--- src/rtl/alp_seq_pkg.sv ---
// Shared types and constants for the ALP multi-cycle shift/multiply sequencer.
package alp_seq_pkg;

    typedef enum logic [1:0] {
        ST_IDLE = 2'd0,
        ST_CLR  = 2'd1,
        ST_STEP = 2'd2,
        ST_DONE = 2'd3
    } state_t;

    localparam logic [1:0] OP_SHL = 2'b00;
    localparam logic [1:0] OP_SHR = 2'b01;
    localparam logic [1:0] OP_SRA = 2'b10;
    localparam logic [1:0] OP_MUL = 2'b11;

    localparam logic [3:0] ALU_NOP  = 4'b0000;
    localparam logic [3:0] ALU_ADD  = 4'b0100;
    localparam logic [3:0] ALU_ZERO = 4'b1000;
    localparam logic [3:0] ALU_SHL  = 4'b1100;
    localparam logic [3:0] ALU_SHR  = 4'b1101;

    // Slice opcode issued during a STEP cycle for the latched command.
    function automatic logic [3:0] step_opcode(input logic [1:0] op);
        case (op)
            OP_SHL:  return ALU_SHL;
            OP_MUL:  return ALU_ADD;
            default: return ALU_SHR;
        endcase
    endfunction

endpackage

--- src/rtl/alp_seq_cnt.sv ---
// Loadable step down-counter; load values above STEPS_MAX are clamped.
module alp_seq_cnt
    import alp_seq_pkg::*;
#(
    parameter int STEPS_MAX = 32,
    parameter int CNT_W     = 6
) (
    input  logic             clk,
    input  logic             reset_h,
    input  logic             load,
    input  logic [CNT_W-1:0] load_val,
    input  logic             dec,
    output logic             last
);

    localparam logic [CNT_W-1:0] CLAMP = CNT_W'(STEPS_MAX);

    logic [CNT_W-1:0] value;

    always_ff @(posedge clk) begin
        if (reset_h) begin
            value <= '0;
        end else if (load) begin
            value <= (load_val > CLAMP) ? CLAMP : load_val;
        end else if (dec && value != '0) begin
            value <= value - CNT_W'(1);
        end
    end

    assign last = (value == CNT_W'(1));

endmodule

--- src/rtl/alp_seq.sv ---
// ALP ALU sequencer: owns the slice chain for one shift or multiply command,
// stepping it for N cycles and reporting completion and SHL overflow.
module alp_seq
    import alp_seq_pkg::*;
#(
    parameter int STEPS_MAX = 32,
    parameter int CNT_W     = 6
) (
    input  logic             clk,
    input  logic             reset_h,
    input  logic             start_h,
    input  logic [1:0]       op_h,
    input  logic [CNT_W-1:0] count_h,
    input  logic             abort_h,
    input  logic             mq_lsb_h,
    input  logic             sign_in_h,
    input  logic             v_in_h,
    output logic [3:0]       alu_h,
    output logic             pass_a_h,
    output logic             carry_in_h,
    output logic             shift_fill_h,
    output logic             q_shift_h,
    output logic             busy_h,
    output logic             done_h,
    output logic             ovf_h
);

    state_t           state, state_n;
    logic [1:0]       op_q;
    logic             ovf_q;
    logic             accept;
    logic             cnt_load;
    logic [CNT_W-1:0] cnt_val;
    logic             cnt_dec;
    logic             cnt_last;

    alp_seq_cnt #(
        .STEPS_MAX(STEPS_MAX),
        .CNT_W    (CNT_W)
    ) u_cnt (
        .clk     (clk),
        .reset_h (reset_h),
        .load    (cnt_load),
        .load_val(cnt_val),
        .dec     (cnt_dec),
        .last    (cnt_last)
    );

    always_comb begin
        state_n  = state;
        accept   = 1'b0;
        cnt_load = 1'b0;
        cnt_val  = count_h;
        cnt_dec  = 1'b0;
        case (state)
            ST_IDLE: begin
                if (start_h) begin
                    accept = 1'b1;
                    if (op_h == OP_MUL) begin
                        state_n = ST_CLR;
                    end else if (count_h != '0) begin
                        cnt_load = 1'b1;
                        state_n  = ST_STEP;
                    end else begin
                        state_n = ST_DONE;
                    end
                end
            end
            ST_CLR: begin
                cnt_load = 1'b1;
                cnt_val  = CNT_W'(STEPS_MAX);
                state_n  = ST_STEP;
            end
            ST_STEP: begin
                cnt_dec = 1'b1;
                if (cnt_last) state_n = ST_DONE;
            end
            ST_DONE: state_n = ST_IDLE;
            default: state_n = ST_IDLE;
        endcase
        // Cancel wins over any accept or advance in the same cycle.
        if (abort_h) begin
            state_n  = ST_IDLE;
            accept   = 1'b0;
            cnt_load = 1'b0;
            cnt_dec  = 1'b0;
        end
    end

    always_ff @(posedge clk) begin
        if (reset_h) begin
            state <= ST_IDLE;
            op_q  <= OP_SHL;
            ovf_q <= 1'b0;
        end else begin
            state <= state_n;
            if (accept) begin
                op_q  <= op_h;
                ovf_q <= 1'b0;
            end else if (state == ST_STEP && op_q == OP_SHL && !abort_h) begin
                ovf_q <= ovf_q | v_in_h;
            end
        end
    end

    always_comb begin
        alu_h        = ALU_NOP;
        pass_a_h     = 1'b0;
        carry_in_h   = 1'b0;
        shift_fill_h = 1'b0;
        q_shift_h    = 1'b0;
        busy_h       = 1'b0;
        done_h       = 1'b0;
        case (state)
            ST_CLR: begin
                alu_h  = ALU_ZERO;
                busy_h = 1'b1;
            end
            ST_STEP: begin
                alu_h        = step_opcode(op_q);
                busy_h       = 1'b1;
                pass_a_h     = (op_q == OP_MUL) & ~mq_lsb_h;
                q_shift_h    = (op_q == OP_MUL);
                shift_fill_h = (op_q == OP_SRA) & sign_in_h;
            end
            ST_DONE: done_h = 1'b1;
            default: ;
        endcase
    end

    assign ovf_h = ovf_q;

endmodule

--- config.mk ---
export PLATFORM = asap7
export DESIGN_NAME = alp_seq
export DESIGN_NICKNAME = d
export VERILOG_FILES = /design/src/rtl/alp_seq_pkg.sv /design/src/rtl/alp_seq_cnt.sv /design/src/rtl/alp_seq.sv
export SDC_FILE = /design/constraint.sdc
export NUM_CORES = 1
export LEC_CHECK = 0
export ABC_CLOCK_PERIOD_IN_PS = 500
export BUFFER_PORTS_ARGS = -buffer_cell BUFx2_ASAP7_75t_R
export CAP_MARGIN = 15
export CORE_UTILIZATION = 50
export CORNER = BC
export CTS_CLUSTER_SIZE = 30
export DETAILED_ROUTE_END_ITERATION = 16
export PLACE_DENSITY = 0.83
export SYNTH_ARGS = -nofsm -noshare
export SYNTH_HDL_FRONTEND = slang
export SYNTH_HIERARCHICAL = 1
export SYNTH_MINIMUM_KEEP_SIZE = 0
export SYNTH_SLANG_ARGS = --single-unit
--- constraint.sdc ---
# times in ps, capacitances in fF
create_clock -name clk -period 500 [get_ports clk]
set_clock_uncertainty 5 [all_clocks]
set_input_delay 100 -clock clk [delete_from_list [all_inputs] [get_ports clk]]
set_output_delay 100 -clock clk [all_outputs]
set_load 5 [all_outputs]
### Word-level counts from Yosys, hierarchy flattened

Index checks and enable logic that the tools add are counted.

* bits in registers: 11
* bits of input ports: 15
* output and inout port bits: 11
* logic and storage cells: 58

* $add $sub $neg: 1
* magnitude comparators: 1
* eq/ne operators: 9
* muxes and demuxes: 26
* bitwise gates (word level): 4
* reduce and logical (&&, ||, !) cells: 13

Operator list (count)
* $mux W6: 4
* $pmux W4 S2: 2
* $mux W1: 15
* $reduce_bool A6 Y1: 2
* $eq A2 B2 Y1 const B: 5
* $pmux W2 S4: 1
* $eq A6 B1 Y1 const B: 1
* $gt A6 B6 Y1 const B: 1
* $mux W2: 3
* $reduce_or A2 Y1: 3
* $sub A6 B1 Y6 const B: 1
* $logic_not A2 Y1: 2
* $ne A2 B2 Y1 const B: 2
* $logic_and A1 B1 Y1: 3
* $and A1 B1 Y1: 2
* $eq A2 B1 Y1 const B: 1
* $pmux W1 S2: 1
* $reduce_and A2 Y1: 1
* $reduce_bool A2 Y1: 1
* $logic_not A1 Y1: 1
* $not A1 Y1: 1
* $or A1 B1 Y1: 1

### Depth between registers and ports, before layout

Gate-level depths: netlist of run 1.

* depth after elaboration: 7
* gate-level depth with buffers: 7
* mapped depth without buffers: 7

### Modules after synthesis

Netlist of run 1, hierarchy kept.

By module, submodules not included
* alp_seq: instances 1, cells each 61, area an instance 6.532 sq um, sequential area each 1.458 sq um
* alp_seq_cnt: instances 1, cells each 51, area an instance 6.022 sq um, sequential area each 1.750 sq um

### Least setup slack after synthesis of run 1

OpenSTA, ideal clock, no wires.

* path kind: input-to-reg
* start point: input port count_h[5]
* end point: register u_cnt.value[0]
* arrival time: 246.7 ps
* required time: 484.9 ps
* slack: 238.2 ps
* stages: 7
* path through: OR4x1 -> OA211x2 -> AO32x1 -> BUFx2 -> AND3x1 -> AO21x1 -> OA211x2

* cells in the longest elaborated chain, start to end: 7
* elaborated cells on any way between the ends: 11
* classes of those cells: 1 x order compare; 8 x mux; 2 x reduce/logical

RTL lines
* start: declaration: line alp_seq.sv:13 `input logic [CNT_W-1:0] count_h,`
* $reduce_bool A6 Y1 (*): line alp_seq.sv:61 `end else if (count_h != '0) begin`
* $mux W1 (*): line alp_seq.sv:61
* $mux W1 (*): line alp_seq.sv:59 `if (op_h == OP_MUL) begin`
* $mux W1 (*): line alp_seq.sv:57 `if (start_h) begin`
* $pmux W1 S2 (*): line alp_seq.sv:55 `case (state)`
* $mux W1 (*): line alp_seq.sv:82 `if (abort_h) begin`
* via cnt_load: line alp_seq.sv:32 `logic cnt_load;`
* $mux W6 or $reduce_bool A2 Y1 (tied branches)
* end signal: assignment: line alp_seq_cnt.sv:24 `value <= (load_val > CLAMP) ? CLAMP : load_val;`
* end signal: assignment: line alp_seq_cnt.sv:26 `value <= value - CNT_W'(1);`
* end: declaration: line alp_seq_cnt.sv:18 `logic [CNT_W-1:0] value;`

Mark *: on every way through the listed nets, which the timed path passes. The rest lies on a longest branch.
A chain may end at the register's enable or synchronous reset.

### Worst setup path in the final report of run 1

* start point: register state[1]
* end point: output port shift_fill_h

* cells in the longest elaborated chain, start to end: 2

RTL lines
* start: declaration: line alp_seq.sv:28 `state_t state, state_n;`
* start signal: assignment: line alp_seq.sv:96 `state <= state_n;`
* $eq A2 B2 Y1: line alp_seq.sv:114 `case (state)`
* $mux W1: line alp_seq.sv:114
* end: declaration: line alp_seq.sv:21 `output logic shift_fill_h,`

No other way between the ends.

==> results of run 1 <==
-- kinds of logic (layout without fill, tap and decap cells) --
logic type                count (synthesis)  count (layout)  share of synthesized area (%)
and+or+nand+nor                          47              47                          35.77
AOI/OAI and AO/OA                        27              27                          23.23
buffers and inverters                    22              44                          9.988
DFF                                      11              11                          25.55
xor gates and xnor gates                  4               4                          5.110
other                                     1               2                         0.3484
-- worst max-delay path by stage --
stage / endpoint / slack [ps] / cells after the start
floorplan: u_cnt/value[0] / 238 / 7
global placement: u_cnt/value[1] / 197 / 7
detailed placement: u_cnt/value[1] / 192 / 7
CTS: pass_a_h / 189 / 5
global route: pass_a_h / 180 / 5
finish: shift_fill_h / 187 / 5
-- sequential cells by signal, summed over array words and instances (netlist names) --
| name | count |
|---|---|
| state | 2 |
| ovf_h | 1 |
| op_q | 2 |
| u_cnt/value | 6 |
-- layer usage --
| layer | vias up | global-route usage [%] | share of wire, % |
|---|---|---|---|
| M7 | - | 0 | 0 |
| M6 | 0 | 0 | 0 |
| M5 | 0 | 3.187 | 5.7 |
| M4 | 21 | 2.275 | 8.2 |
| M3 | 77 | 11.95 | 48 |
| M2 | 546 | 14.02 | 38 |
| M1 | 430 | - | - |
-- cell usage in the layout, fill, tap and decap left out, drive strengths merged --
cell type and n:
NOR2 5, OR3 4, OR2 2, OA22 1, OA211 7, AO21 9, AND4 6, AND3 12
AO32 1, OR4 3, NAND2 8, NOR3 1, XOR2 1, AOI221 1, BUF 27, OA21 6
DFFHQN 11, INV 17, AOI21 2, AND2 6, XNOR2 3, TIELO 2
-- power by group --
group	switching, W	leakage [nW]	internal, W	total (W)
Combinational	0.0000164	7.69	0.0000209	0.0000373
Sequential	0.00000444	1.79	0.0000370	0.0000414
Clock	0.0000115	0.174	0.0000106	0.0000221
-- cell type report --
cell class                 count  area (um2)  share of cell area (%)
multi-input combinational     78       8.048                   53.18
tie                            2     0.08748                  0.5780
inverter                      17      0.7727                   5.106
sequential                    11       3.208                   21.19
timing repair buffer          23       1.677                   11.08
clock buffer                   4      0.2916                   1.927
tap                           36       1.050                   6.936
-- worst max-delay path, stage by stage (launching register included) --
cell and delay, ps:
DFFHQNx1 68, INVx1 31, NAND2x1 19, INVx3 12, AND4x2 26, BUFx2 20
-- metrics by stage --
| stage | utilization [%] | instance area (um2) | instances |
|---|---|---|---|
| detailed placement | 61.47 | 14.84 | 167 |
| global route | 62.68 | 15.13 | 171 |
| finish | 62.68 | 15.13 | 171 |
| CTS | 62.68 | 15.13 | 171 |
| floorplan | - | 12.60 | 113 |
| global placement | 61.47 | 14.84 | 167 |
==> flow_summary.json, run 1 <==
{
  "die-area_um2": 49.14,
  "relSlewSlack_pct": 74.90,
  "io-pin-count": 26,
  "syn_inst": 112,
  "layout-drive-gt1-share_pct": 45.19,
  "grt_max_degree": 14,
  "ctsResizeCount": 0,
  "synth.distinct_cells": 29,
  "cp.arrival_ps": 208,
  "syn_area_um2": 12.55,
  "ys_top_cells_by_count": "16 x INVx1, 11 x AND3x1, 11 x DFFHQNx1, 9 x AO21x1",
  "holdPathEnd": "u_cnt/value[5]",
  "r2r_end": "u_cnt/value[1]",
  "layout.nets": 151,
  "fin_crit_ps": 312.6,
  "crit_path_end_kind": "output port",
  "port_buffers": 23,
  "gp_congestion": 0.4987,
  "grt_pass1_vias": 1008,
  "setup_viol": 0,
  "worst_hold_path.num_cells": 2,
  "num_rows": 18,
  "cts.reportedPaths.clkPinSlew_ps": 16,
  "die_h_um": 7.010,
  "syn_avg_cell_area_um2": 0.1121,
  "initial_core_util_pct": 51.99,
  "crit_type": "flop to output port",
  "drtIter0Drc": 24,
  "finalCritPeriodShare_pct": 62.52,
  "ir_worst_vdd_mv": 1.846,
  "fillers": 137,
  "synth_largest_area_cell": "DFFHQNx1",
  "setup_slack_ps": 187.4,
  "grt_pass1_wl_um": 407,
  "tightest_slew_ps": 80.32,
  "clockBufferDepth": 2,
  "wl_per_cell_um": 1.427,
  "ys_warn_count": 33,
  "clockRootBuffer": "BUFx2",
  "track_usage_pct": 6.377,
  "drt-m2-wl_um": 92,
  "synth_flop_cell": "DFFHQNx1",
  "coreArea_um2": 24.14,
  "ys_seq_area_share_pct": 25.55,
  "avgViaCountPerCell": 6.281,
  "drv_slew": 0,
  "gr-total-overflow": 0,
  "rsz0062_at_grt": "no",
  "cap_violations": 0,
  "reg2reg_depth": 5,
  "hp-start": "u_cnt/value[5]",
  "cts-buffers-inserted": 3,
  "cts.sinks": 11,
  "dp_hpwl_um": 204.7,
  "leakage_nw": 9.654,
  "dr_wl_m3_um": 116,
  "crit_required_ps": 395,
  "p_total_w": 0.0001008,
  "synth.most_common_cell": "INVx1",
  "r2r-start": "state[1]",
  "start_kind": "flop",
  "die_w_um": 7.010,
  "status": "finished, final reports clean",
  "min-delay-path-class": "flop to flop",
  "drt_wl_total_um": 244,
  "critical_path.startpoint": "state[1]",
  "powerDensity_nw_per_um2": 6662,
  "setup-tns-final_ps": 0,
  "rrSetupSlack_ps": 242,
  "max_freq_mhz": 3199,
  "cts_max_level": 1,
  "synthTopCellsByArea": "DFFHQNx1 26%, AND3x1 7.7%, OA211x2 6.5%",
  "synth-seq-cells": 11,
  "diodes": 0,
  "drc_errors": 0,
  "drtPass1Iterations": 2,
  "pre_cts_ws_ps": 192.2,
  "cts_hold_buf": 0,
  "cp_max_fo": 13,
  "cts_setup_buffers": 0,
  "whs_ps": 44.38,
  "wl_m4_um": 20,
  "synthArstFlopShare_pct": 0,
  "detail-route-antenna-nets": 0,
  "synth_top_area_share_pct": 25.55,
  "hold_violations": 0,
  "syn2layout_area_growth_pct": 20.56,
  "vias": 1074,
  "clk_latency_ps": 29,
  "cts_tree": "built"
}
Power figures use the tool's default switching activity.
==> inputs of run 2 (changes only) <==
ABC_CLOCK_PERIOD_IN_PS = 260   (was 500)
CORE_UTILIZATION = 47   (was 50)
PLACE_DENSITY = 0.82   (was 0.83)
clock period = 260 ps   (was 500 ps; I/O delays follow)
==> run 2 against run 1 <==
Critical path depth is the same. Combinational power grew 96%. Sequential power grew 91%. Flip-flop and latch count unchanged. Final cell count up 1.2%. Die area rose by 4.6%. Critical endpoint is now pass_a_h. First-iteration DRC count stayed put. Clock-buffer cell count unchanged. Non-clock buffer count increased by 2.
==> flow_summary.json, run 2 (synthesized netlist as in run 1, its figures left out) <==
{
  "port_buffers": 23,
  "min-delay-path-class": "input pin to flop",
  "rsz0062_at_grt": "no",
  "num_rows": 18,
  "start_kind": "flop",
  "setup-tns-final_ps": 0,
  "clockPowerShare_pct": 21.8,
  "cts_tree": "built",
  "syn2layout_area_growth_pct": 21.95,
  "diodes": 0,
  "max_freq_mhz": 4049,
  "drtPass1Iterations": 3,
  "layout.nets": 153,
  "drt_wl_total_um": 243,
  "largest_reg_flops": 6,
  "detail-route-antenna-nets": 0,
  "avgViaCountPerCell": 6.121,
  "cp_max_fo": 8,
  "p_sw_w": 0.00006241,
  "drtIter0Drc": 24,
  "ir_worst_vdd_mv": 4.458,
  "io-pin-count": 26,
  "vias": 1059,
  "powerDensity_nw_per_um2": 12730,
  "crit_type": "flop to output port",
  "ctsResizeCount": 0,
  "relSlewSlack_pct": 80.35,
  "gp_congestion": 0.5366,
  "cts_max_level": 1,
  "cts.sinks": 11,
  "top_regs": "u_cnt/value: 6 flops, op_q: 2 flops, state: 2 flops",
  "slowest_delay_ps": 58,
  "crit_path_end_kind": "output port",
  "cap_violations": 0,
  "cp_slowest_cell": "DFFHQNx1",
  "cp_cell_sequence": "INVx1 -> NAND2x1 -> INVx3 -> AND4x2 -> BUFx2",
  "cts-buffers-inserted": 3,
  "layout_commonest_cell": "BUFx2",
  "finalCritPeriodShare_pct": 94.98,
  "drc_errors": 0,
  "wl_per_cell_um": 1.405,
  "clockRootBuffer": "BUFx2",
  "initial_core_util_pct": 50.35,
  "top_register": "u_cnt/value",
  "die_h_um": 7.168,
  "tightest_slew_ps": 62.89,
  "cpLargestDelayFamily": "flip-flops",
  "p_int_w": 0.0001325,
  "gr-total-overflow": 0,
  "crit_required_ps": 203,
  "track_usage_pct": 6.343,
  "cts.reportedPaths.clkPinSlew_ps": 16,
  "final_cell_mix": "27 x BUFx2, 16 x INVx1, 11 x AND3x1, 11 x DFFHQNx1, 9 x AO21x1",
  "grt_pass1_vias": 1061,
  "fin_cells": 173,
  "p_sw_share_pct": 32.01,
  "combPwrFrac_pct": 37.5,
  "die_w_um": 7.168,
  "grt_pass1_wl_um": 416,
  "hold_violations": 0,
  "drv_slew": 0,
  "path_buf_inv": 3,
  "cts_hold_buf": 0,
  "die-area_um2": 51.38,
  "fin_crit_ps": 246.9,
  "p_seq_share_pct": 40.6,
  "layout-drive-gt1-share_pct": 45.99,
  "coreArea_um2": 24.93,
  "setup_viol": 0,
  "clockBufferDepth": 2,
  "cp.arrival_ps": 190,
  "dp_hpwl_um": 206.7,
  "leakage_nw": 9.858,
  "status": "finished, final reports clean",
  "clk_latency_ps": 30,
  "cts_setup_buffers": 0,
  "placed_cells": 169,
  "grt_max_degree": 11
}
-- run 2: cell count changes in the layout (fill, tap and decap cells not counted) --
cell,change
BUFx3,+2
-- run 2: final timing paths --
path                    end  slack, ps  depth (start not counted)            from
max                pass_a_h         13                          5        state[1]
min reg2reg  u_cnt/value[5]         44                          2  u_cnt/value[5]
max reg2reg  u_cnt/value[1]         53                          6        state[0]
min          u_cnt/value[2]         30                          2         reset_h
-- run 2: routing by layer --
| layer | vias to the layer above | global-route usage (%) | wire, um |
|---|---|---|---|
| M3 | 68 | 12.33 | 114 |
| M6 | 0 | 0 | 0 |
| M5 | 0 | 2.959 | 13 |
| M7 | - | 0 | 0 |
| M4 | 17 | 2.812 | 26 |
| M2 | 540 | 13.02 | 88 |
| M1 | 434 | - | - |
-- run 2: cell type report --
class | count | area [um2]
fill | 161 | 9.623
tie | 2 | 0.08748
timing repair buffer | 25 | 1.852
sequential | 11 | 3.208
tap | 36 | 1.050
multi-input combinational | 78 | 8.048
inverter | 17 | 0.7727
clock buffer | 4 | 0.2916
-- run 2: power by group through the flow --
stage	logic [W]	registers, W	clock network [W]
2_1_floorplan	0.0000628	0.0000796	0
3_3_place_gp	0.0000720	0.0000811	0
3_5_place_dp	0.0000729	0.0000813	0
4_1_cts	0.0000730	0.0000792	0.0000431
5_1_grt	0.0000759	0.0000797	0.0000452
6_report	0.0000732	0.0000792	0.0000425
-- run 2: metrics by stage --
step	cell area, um2	utilization [%]	setup WS (ps)	total power, W	hold slack (ps)
after floorplan	12.60	-	46.21	0.0001424	41.67
after global placement	15.02	60.23	33.01	0.0001532	43.32
after detailed placement	15.02	60.23	32.95	0.0001543	43.81
after CTS	15.31	61.40	13.48	0.0001953	29.66
after global routing	15.31	61.40	4.877	0.0002008	28.96
final	15.31	61.40	13.05	0.0001950	29.60
==> inputs of run 3 (changes only) <==
BUFFER_PORTS_ARGS = default   (was -buffer_cell BUFx2_ASAP7_75t_R)
CORE_UTILIZATION = 50   (was 47)
DONT_BUFFER_PORTS = 1   (was default)
PLACE_DENSITY = 0.76   (was 0.82)
==> run 3 against run 2 <==
Via count shrank 6.4%. Maximum frequency is 1.3% higher. Critical path depth decreased by 1. Largest cell class unchanged. Highest routed layer unchanged.
==> flow_summary.json, run 3 (synthesized netlist as in run 1, its figures left out) <==
{
  "relSlewSlack_pct": 80.19,
  "tightest_slew_ps": 63.40,
  "drc_errors": 0,
  "grt_pass1_vias": 904,
  "avgViaCountPerCell": 6.607,
  "die-area_um2": 49.14,
  "fin_cells": 150,
  "finalCritPeriodShare_pct": 93.74,
  "cts_setup_buffers": 0,
  "start_kind": "flop",
  "io-pin-count": 26,
  "drv_slew": 0,
  "leakage_nw": 8.675,
  "rsz0062_at_grt": "no",
  "vias": 991,
  "initial_core_util_pct": 51.99,
  "grt_pass1_wl_um": 385,
  "gp_congestion": 0.5229,
  "min-delay-path-class": "input pin to flop",
  "top_register": "u_cnt/value",
  "cts.reportedPaths.clkPinSlew_ps": 16,
  "port_buffers": 0,
  "layout_commonest_cell": "INVx1",
  "clockRootBuffer": "BUFx2",
  "critical_path.startpoint": "state[1]",
  "setup_slack_ps": 16.27,
  "drt_wl_total_um": 241,
  "fillers": 120,
  "fin_crit_ps": 243.7,
  "track_usage_pct": 6.145,
  "p_sw_share_pct": 31.93,
  "layout.nets": 130,
  "crit_type": "flop to output port",
  "grt_max_degree": 11,
  "cp.arrival_ps": 187,
  "clk_latency_ps": 30,
  "die_w_um": 7.010,
  "cap_violations": 0,
  "p_seq_share_pct": 42.2,
  "seq_area_um2": 3.208,
  "max_freq_mhz": 4103,
  "crit_required_ps": 203,
  "powerDensity_nw_per_um2": 13770,
  "ctsResizeCount": 0,
  "hold_violations": 0,
  "clockBufferDepth": 2,
  "ir_worst_vdd_mv": 4.305,
  "drtIter0Drc": 30,
  "detail-route-antenna-nets": 0,
  "dp_hpwl_um": 200.8,
  "dpl-instance-area_um2": 13.34,
  "syn2layout_area_growth_pct": 8.598,
  "combPwrFrac_pct": 34.7,
  "crit_path_end_kind": "output port",
  "layout-drive-gt1-share_pct": 35.09,
  "r2r-start": "state[0]",
  "status": "finished, final reports clean",
  "rrSetupSlack_ps": 52,
  "final_cell_area_um2": 13.63,
  "cp_max_fo": 8,
  "final_cell_mix": "16 x INVx1, 11 x AND3x1, 11 x DFFHQNx1",
  "hp-start": "reset_h",
  "coreArea_um2": 24.14,
  "clockPowerShare_pct": 23.1,
  "multiInputGateArea_um2": 8.048,
  "cts_tree": "built",
  "p_total_w": 0.0001877,
  "drtPass1Iterations": 3,
  "p_sw_w": 0.00005991,
  "cts_max_level": 1,
  "gr-total-overflow": 0,
  "setup_viol": 0,
  "placed_cells": 146,
  "p_int_w": 0.0001277,
  "pre_cts_ws_ps": 45.57,
  "num_rows": 18,
  "die_h_um": 7.010,
  "largest_reg_flops": 6,
  "top_regs": "u_cnt/value: 6 flops, op_q: 2 flops, state: 2 flops",
  "cts_hold_buf": 0,
  "setup-tns-final_ps": 0,
  "cts.sinks": 11,
  "wl_per_cell_um": 1.607,
  "cts-buffers-inserted": 3,
  "diodes": 0
}
-- run 3: cell types whose count changed in the layout (fill, tap and decap cells not counted) --
cell | before | now
BUFx2 | 27 | 4
-- run 3: through the flow --
| step | utilization [%] | hold WS, ps |
|---|---|---|
| after floorplan | - | 41.67 |
| after global placement | 55.25 | 43.66 |
| after detailed placement | 55.25 | 43.74 |
| after global routing | 56.46 | 10.63 |
| after CTS | 56.46 | 11.71 |
| final | 56.46 | 11.36 |
-- run 3: path summary, 6_finish.rpt --
| kind | endpoint | cells past startpoint |
|---|---|---|
| worst min register to register | u_cnt/value[5] | 2 |
| worst min-delay path | u_cnt/value[2] | 1 |
| worst max register to register | u_cnt/value[1] | 6 |
| worst max-delay path | alu_h[3] | 4 |
-- run 3: layer usage --
layer,GRT usage [%],routed length (um)
M3,11.62,108
M7,0,0
M2,12.97,88
M5,2.842,18
M4,2.864,26
M6,0,0
-- run 3: power groups by stage --
stage	Sequential [W]	Combinational, W	Clock (W)
detailed placement	0.0000813	0.0000647	0
CTS	0.0000792	0.0000649	0.0000436
global placement	0.0000813	0.0000642	0
finish	0.0000793	0.0000651	0.0000433
floorplan	0.0000796	0.0000628	0
global route	0.0000796	0.0000674	0.0000461
-- run 3: area by class of cell --
cell class / count / share of cell area (%)
Sequential cell: 11 / 23.53
Inverter: 17 / 5.668
Multi-Input combinational cell: 78 / 59.04
Tie cell: 2 / 0.6417
Tap cell: 36 / 7.701
Clock buffer: 4 / 2.139
Timing Repair Buffer: 2 / 1.283
-- run 3: worst max-delay path, cell delays in order, from the launching register on --
cell      delay [ps]
DFFHQNx1          60
INVx1             22
NAND2x1           25
INVx3             16
AO21x1            31
